===== config.mk =====
export PLATFORM = ihp-sg13g2
export DESIGN_NAME = sum_alarm_monitor
export DESIGN_NICKNAME = d
export VERILOG_FILES = /design/src/rtl/sum_alarm_monitor.sv
export SDC_FILE = /design/constraint.sdc
export NUM_CORES = 1
export LEC_CHECK = 0
export BUFFER_PORTS_ARGS = -buffer_cell sg13g2_buf_2
export CAP_MARGIN = 20
export CORE_MARGIN = 20
export CORE_UTILIZATION = 45
export CTS_CLUSTER_SIZE = 7
export DETAILED_ROUTE_END_ITERATION = 10
export PLACE_DENSITY = 0.75
export SLEW_MARGIN = 30
export SYNTH_ARGS = -nofsm -noshare
export SYNTH_HDL_FRONTEND = slang
export SYNTH_SLANG_ARGS = --single-unit
export TNS_END_PERCENT = 30

===== constraint.sdc =====
create_clock -name clk -period 1.71 [get_ports clk]
set_input_delay 0.342 -clock clk [delete_from_list [all_inputs] [get_ports clk]]
set_output_delay 0.342 -clock clk [all_outputs]
set_load 0.01 [all_outputs]

===== src/rtl/sum_alarm_monitor.sv =====
// Averages, peak-holds and alarms on the 10-bit output of a 4-sample running-sum stage.
// The over-level alarm is debounced in both directions and has hysteresis between the two thresholds.
module sum_alarm_monitor #(
    parameter int unsigned HI_TH    = 800,
    parameter int unsigned LO_TH    = 400,
    parameter int unsigned DEBOUNCE = 3
) (
    input  logic       clk,
    input  logic       reset,
    input  logic [9:0] sum,
    input  logic       en,
    input  logic       clear,
    output logic [7:0] avg,
    output logic [9:0] peak,
    output logic       alarm,
    output logic [7:0] alarm_cnt,
    output logic [1:0] state
);

    localparam int unsigned SUM_W = 10;
    localparam int unsigned CNT_W = 4;
    localparam int unsigned EVT_W = 8;

    localparam logic [SUM_W-1:0] HI_LVL  = SUM_W'(HI_TH);
    localparam logic [SUM_W-1:0] LO_LVL  = SUM_W'(LO_TH);
    localparam logic [CNT_W-1:0] DEB_LEN = CNT_W'(DEBOUNCE);
    localparam logic [EVT_W-1:0] EVT_MAX = '1;

    typedef enum logic [1:0] {
        NORMAL  = 2'd0,
        PEND_HI = 2'd1,
        ALARM   = 2'd2,
        PEND_LO = 2'd3
    } state_t;

    state_t           state_q;
    state_t           state_d;
    logic [CNT_W-1:0] deb_q;
    logic [CNT_W-1:0] deb_d;
    logic [CNT_W-1:0] deb_inc;
    logic             enter_alarm;
    logic             is_hi;
    logic             is_lo;
    logic             alarm_d;

    assign is_hi   = (sum >= HI_LVL);
    assign is_lo   = (sum <= LO_LVL);
    assign deb_inc = CNT_W'(deb_q + CNT_W'(1));

    // Debounce / hysteresis next-state; nothing moves on clocks without en.
    always_comb begin
        state_d     = state_q;
        deb_d       = deb_q;
        enter_alarm = 1'b0;
        if (en) begin
            unique case (state_q)
                NORMAL: begin
                    if (is_hi) begin
                        if (DEB_LEN == CNT_W'(1)) begin
                            state_d     = ALARM;
                            deb_d       = '0;
                            enter_alarm = 1'b1;
                        end else begin
                            state_d = PEND_HI;
                            deb_d   = CNT_W'(1);
                        end
                    end else begin
                        deb_d = '0;
                    end
                end
                PEND_HI: begin
                    if (is_hi) begin
                        if (deb_inc == DEB_LEN) begin
                            state_d     = ALARM;
                            deb_d       = '0;
                            enter_alarm = 1'b1;
                        end else begin
                            deb_d = deb_inc;
                        end
                    end else begin
                        state_d = NORMAL;
                        deb_d   = '0;
                    end
                end
                ALARM: begin
                    if (is_lo) begin
                        if (DEB_LEN == CNT_W'(1)) begin
                            state_d = NORMAL;
                            deb_d   = '0;
                        end else begin
                            state_d = PEND_LO;
                            deb_d   = CNT_W'(1);
                        end
                    end else begin
                        deb_d = '0;
                    end
                end
                PEND_LO: begin
                    if (is_lo) begin
                        if (deb_inc == DEB_LEN) begin
                            state_d = NORMAL;
                            deb_d   = '0;
                        end else begin
                            deb_d = deb_inc;
                        end
                    end else begin
                        state_d = ALARM;
                        deb_d   = '0;
                    end
                end
                default: begin
                    state_d = NORMAL;
                    deb_d   = '0;
                end
            endcase
        end
    end

    assign alarm_d = (state_d == ALARM) || (state_d == PEND_LO);

    always_ff @(posedge clk or negedge reset) begin
        if (!reset) begin
            state_q <= NORMAL;
            deb_q   <= '0;
            alarm   <= 1'b0;
        end else begin
            state_q <= state_d;
            deb_q   <= deb_d;
            alarm   <= alarm_d;
        end
    end

    always_ff @(posedge clk or negedge reset) begin
        if (!reset) begin
            avg <= '0;
        end else if (en) begin
            avg <= sum[9:2];
        end
    end

    // A clear that coincides with a sample opens the new peak window with that sample.
    always_ff @(posedge clk or negedge reset) begin
        if (!reset) begin
            peak <= '0;
        end else if (clear) begin
            peak <= en ? sum : '0;
        end else if (en && (sum > peak)) begin
            peak <= sum;
        end
    end

    always_ff @(posedge clk or negedge reset) begin
        if (!reset) begin
            alarm_cnt <= '0;
        end else if (clear) begin
            alarm_cnt <= enter_alarm ? EVT_W'(1) : '0;
        end else if (enter_alarm && (alarm_cnt != EVT_MAX)) begin
            alarm_cnt <= EVT_W'(alarm_cnt + EVT_W'(1));
        end
    end

    assign state = state_q;

endmodule

==> impl_metrics.ini, run 1 <==
[setup_path]
crit_required_ns = 1.81
arrival_ns = 1.46
critPathMaxFanout = 5
cp-end-kind = flop
critical_path_class = reg2reg
cp-start-kind = flop

[floorplan]
start_util = 0.469
core_area_um2 = 7110
fp-row-count = 22
die_w_um = 126
fp.dieH_um = 126
ios = 43
dieArea_um2 = 15900
nWellTaps = 0

[routing]
ant_nets = 0
post_drt_wl_per_cell_um = 24.8
num_vias = 1590
first_iter_violations = 89
drt_first_pass_iters = 4
vias_per_cell = 6.07
wirelength_um = 6500
drc = 0

[placement]
hpwlAfterDp_um = 5030
place_congestion = 0.504
io_buffers = 42
place_worst_setup_slack_ns = 0.174

[timing]
fanout_violations = 0
setup_viol = 0
worst_pin_slew_ns = 0.329
slew_viol_final = 0
finalClockSkew_ns = 0.00740
finalCritPeriodShare = 0.795
clock.fmax_ghz = 0.735
relSlewSlack = 0.869
fin_crit_ns = 1.36
final.setup.tns_ns = 0
layout_setup_ws_ns = 0.350
rsz0062_at_grt = no
hold_viol_final = 0

[logic_synthesis]
synth_ff_type = dfrbpq_1
synth.most_common_cell = dfrbpq_1
ys_ff_latch = 32
yosys.area.top_type = dfrbpq_1
syn_area_per_cell_um2 = 16.5
synth_area_leaders = dfrbpq_1 (47%), nand2b_1 (4.9%), mux2_1 (4.4%), nand3_1 (4.1%), xor2_1 (3.5%)
syn-instance-count = 202
ys_seq_area_frac = 0.470
synth_area_um2 = 3330
ys_types = 29
synth_fp_nets = 216
ys_top_cells_by_count = dfrbpq_1 (32), nand2b_1 (18), nand3_1 (15)
synth_top_area_frac = 0.470
yosysWarningCount = 1

[pwr]
power.density_nw_per_um2 = 503
switching_share = 0.221
vdd_drop_max_uv = 7080
total_leakage_power_nw = 216
p_clk_frac = 0.188
p_comb_frac = 0.202
p_int_mw = 1.52
switching_power_mw = 0.433
p_seq_frac = 0.610

[cts]
cts_tree = built
cts_hold_repair.buffers = 0
h-tree-depth = 3
numClockSinks = 32
clock_latency_ns = 0.23
cts_resized = 0
postCtsSetupBuffers = 0
cts_buffer_depth = 2
cts-root-buf = buf_4
clk_pin_slew_worst_paths_ns = 0.04
cts_buffers = 9

[min_path]
min_path_type = in2reg

[layout]
drive_gt1_frac = 0.225
finalNetCount = 278
n_antenna_cell = 0
area_growth_pct = 16.7

[job]
maxCapViolCount = 0

[outcome]
status = finished clean

[grt]
globalRouteOverflowTotal = 0
grt_max_degree = 9
grt_pass1_wl_um = 10200
grt_pass1_vias = 1607
grt_usage = 0.0589
antenna_found_initial = 0
## final timing paths
| kind | cells past startpoint | endpoint | from | slack, ns |
|---|---|---|---|---|
| max | 6 | alarm_cnt[7]$_DFFE_PN0P_ | state[0]$_DFF_PN0_ | 0.35 |
| min | 2 | alarm_cnt[0]$_DFFE_PN0P_ | clear | 0.29 |
| max reg2reg | 6 | alarm_cnt[7]$_DFFE_PN0P_ | state[0]$_DFF_PN0_ | 0.35 |
| min reg2reg | 2 | avg[7]$_DFFE_PN0P_ | avg[7]$_DFFE_PN0P_ | 0.30 |
| max in group asynchronous | 3 | peak[5]$_DFFE_PN0P_ | reset | 0.99 |
| min in group asynchronous | 1 | avg[1]$_DFFE_PN0P_ | reset | 0.34 |
## cells by family (layout without fill, tap and decap cells)
| logic type | after synthesis | after routing | synth area share |
|---|---|---|---|
| xor gates and xnor gates | 11 | 11 | 0.0479 |
| buffers and inverters | 14 | 74 | 0.0332 |
| muxes | 8 | 8 | 0.0436 |
| DFF | 32 | 32 | 0.470 |
| and+or+nand+nor | 105 | 105 | 0.308 |
| AOI/OAI and AO/OA | 32 | 32 | 0.0973 |
## per-stage QoR
| stage | instances | hold slack, ns | util | power (mW) | area [um2] |
|---|---|---|---|---|---|
| floorplan | 202 | 0.294 | - | 1.45 | 3330 |
| global placement | 253 | 0.283 | 0.529 | 1.59 | 3760 |
| detailed placement | 253 | 0.290 | 0.529 | 1.60 | 3760 |
| CTS | 262 | 0.296 | 0.547 | 1.97 | 3890 |
| global route | 262 | 0.292 | 0.547 | 2.05 | 3890 |
| finish | 262 | 0.294 | 0.547 | 1.96 | 3890 |
## placed cells by master (no fill, tap or decap), types with 9 or more instances in the layout
cell type and count:
buf_2 44, dfrbpq_1 32, nand2b_1 18, nand3_1 15, buf_1 13, nor2_1 11
and2_1 11, a21oi_1 11, nor2b_1 10, nand2_1 9, nand3b_1 9, a22oi_1 9
buf_4 9
## layer usage
metal	wire [um]	up-vias	global-route usage
Metal5	0	-	0
Metal4	109	0	0
Metal3	2790	24	0.0858
Metal2	3600	712	0.159
Metal1	-	854	-
## flip-flops by register name (all words and copies together) (netlist names)
name       flops
deb_q          4
peak          10
alarm          1
avg            8
state          1
alarm_cnt      8
## power by group through the flow
stage / sequential, mW / clock [mW] / combinational [mW]
finish: 1.19 / 0.367 / 0.395
global route: 1.21 / 0.404 / 0.436
CTS: 1.20 / 0.372 / 0.399
detailed placement: 1.20 / 0 / 0.398
global placement: 1.20 / 0 / 0.390
floorplan: 1.21 / 0 / 0.243
## layout make-up
| class | count | area (um2) |
|---|---|---|
| repair buffers | 57 | 494 |
| flip-flops and latches | 32 | 1570 |
| inverters | 8 | 43.5 |
| fillers | 421 | 3220 |
| multi-input cells | 156 | 1650 |
| clock buffers | 9 | 131 |
## critical path, stage by stage, from the launching register on
cell      delay, ns
dfrbpq_1       0.23
nor2b_2        0.13
nand4_1        0.31
nand2b_1       0.20
nor3_1         0.20
a21oi_1        0.11
nor2_1         0.06
Note: power is estimated with default switching activity, not from simulation.
==> run 2, diff against run 1 <==
PLACE_DENSITY = 0.78   (was 0.75)
clock period = 1.1 ns   (was 1.71 ns; I/O delays follow)
==> run 2 against run 1 <==
The run now ends with setup timing unresolved. Sequential cell count stayed put. Cell count up 32%. Cell area up 19%. Utilization up 11 points. Wire length grew 21%. Register-to-register slack worse by 0.45 ns. Critical path type unchanged. Hold slack worse by 0.11 ns. Count of clock-buffer cells in the layout increased by 7. Largest power group unchanged. Clock skew is 0.0035 ns lower. First-iteration DRC count up 1.1%. Worst setup slack worse by 0.45 ns.
==> impl_metrics.ini, run 2 (synthesis gave the netlist of run 1 again) <==
[placement]
io_buffers = 42
hpwlAfterDp_um = 5710
place_congestion = 0.494

[cts]
cts_buffers = 9
clk_pin_slew_worst_paths_ns = 0.04
numClockSinks = 32
cts_buffer_depth = 2
h-tree-depth = 3
cts-root-buf = buf_4
cts_tree = built
cts_hold_repair.buffers = 0
clock_latency_ns = 0.22

[floorplan]
fp-row-count = 22
dieArea_um2 = 15900
core_area_um2 = 7110
die_w_um = 126
fp.dieH_um = 126
nWellTaps = 0
start_util = 0.469
ios = 43

[min_path]
whs_endpoint = alarm_cnt[0]$_DFFE_PN0P_
min_path_type = in2reg
hp-start = clear
hold_depth = 2

[outcome]
status = finished, violations left
violations = setup timing

[routing]
wirelength_um = 7840
post_drt_wl_per_cell_um = 22.7
ant_nets = 0
drt_first_pass_iters = 4
drc = 0
first_iter_violations = 90
vias_per_cell = 5.71
num_vias = 1977

[layout]
area_growth_pct = 39.4
drive_gt1_frac = 0.260
finalNetCount = 355
n_antenna_cell = 0
mostFrequentLayoutCell = buf_1
final_cell_mix = buf_1 (84), buf_2 (53), dfrbpq_1 (26), nand2b_1 (17), nand3_1 (15)
largest_register_ffs = 10
largestRegisters = peak (10), alarm_cnt (8), avg (8)
regMostFlops = peak

[setup_path]
critical_path_class = reg2reg
cp_slowest_stage_delay_ns = 0.21
path_cells = nor2b_2, or3_1, nor4_2, nor4_2, buf_8, buf_8, nand2b_1, nand3_1
reg2reg_from = peak[3]$_DFFE_PN0P_
cp-end-kind = flop
reg2reg_to = peak[0]$_DFFE_PN0P_
critPathMaxFanout = 8
cp_top_family = simple AND/OR/NAND/NOR gates
reg2regPathDepth = 8
startpoint = peak[3]$_DFFE_PN0P_
reg2reg_slack_ns = -0.10
cp.buffers_inverters = 2
crit_required_ns = 1.20
cp-start-kind = flop
slowest_stage = dfrbpq_2
arrival_ns = 1.30

[grt]
grt_pass1_vias = 1897
globalRouteOverflowTotal = 0
grt_usage = 0.0655
grt_max_degree = 9
grt_pass1_wl_um = 11600
antenna_found_initial = 0

[timing]
finalCritPeriodShare = 1.10
holdWs_ns = 0.181
clock.fmax_ghz = 0.830
fin_crit_ns = 1.20
layout_setup_ws_ns = -0.105
relSlewSlack = 0.911
finalClockSkew_ns = 0.00388
setup_viol = 12
slew_viol_final = 0
rsz0062_at_grt = yes
worst_pin_slew_ns = 0.224
fanout_violations = 0
hold_viol_final = 0

[pwr]
total_leakage_power_nw = 176
vdd_drop_max_uv = 9040
fin_total_pwr_mw = 3.39
power.density_nw_per_um2 = 729

[job]
maxCapViolCount = 0
run 2: changes by cell type in the layout (fill, tap and decap cells not counted), moves of 2 or more:
cell	before	now
buf_1	13	84
buf_2	44	53
buf_4	9	11
buf_8	0	2
dfrbpq_1	32	26
dfrbpq_2	0	6
nor2b_1	10	6
nor2b_2	1	5
nor3_1	6	4
nor3_2	1	3
nor4_1	3	0
nor4_2	3	6
run 2: timing repair:
action	CTS	global route
setup buffers	2	16
endpoints found under the setup margin	14	21
resized for setup	9	11
endpoints found under the hold margin	0	0
cloned	0	0
pin swaps	8	14
run 2: through the flow:
| step | setup slack (ns) | TNS, ns | utilization | cells | instance area (um2) |
|---|---|---|---|---|---|
| after floorplan | -0.0519 | -0.454 | - | 202 | 3340 |
| after global placement | -0.172 | -2.46 | 0.596 | 313 | 4240 |
| after detailed placement | -0.227 | -3.39 | 0.596 | 313 | 4240 |
| after CTS | -0.0534 | -0.459 | 0.629 | 331 | 4470 |
| after global routing | -0.171 | -1.66 | 0.654 | 346 | 4640 |
| final | -0.105 | -0.782 | 0.654 | 346 | 4640 |
run 2: cell type report:
class | count | area [um2]
flip-flops and latches | 32 | 1580
repair buffers | 134 | 1120
multi-input cells | 156 | 1720
clock buffers | 16 | 181
fillers | 383 | 2460
inverters | 8 | 45.4
run 2: metal layers:
layer	routed length [um]	track usage
Metal4	335	0
Metal2	4290	0.174
Metal5	0	0
Metal3	3210	0.0980
run 2: worst max-delay path by stage:
stage                     endpoint  slack, ns  cells after the start
3_5_place_dp   peak[1]$_DFFE_PN0P_      -0.23                      8
3_3_place_gp   peak[3]$_DFFE_PN0P_      -0.17                      8
2_1_floorplan  peak[8]$_DFFE_PN0P_      -0.05                      7
4_1_cts        peak[5]$_DFFE_PN0P_      -0.05                      9
5_1_grt        peak[0]$_DFFE_PN0P_      -0.17                      8
6_report       peak[0]$_DFFE_PN0P_      -0.10                      8
run 2: power breakdown:
| group | switching, mW | internal (mW) |
|---|---|---|
| Combinational | 0.419 | 0.468 |
| Sequential | 0.0801 | 1.77 |
| Clock | 0.282 | 0.370 |
| Total | 0.781 | 2.61 |
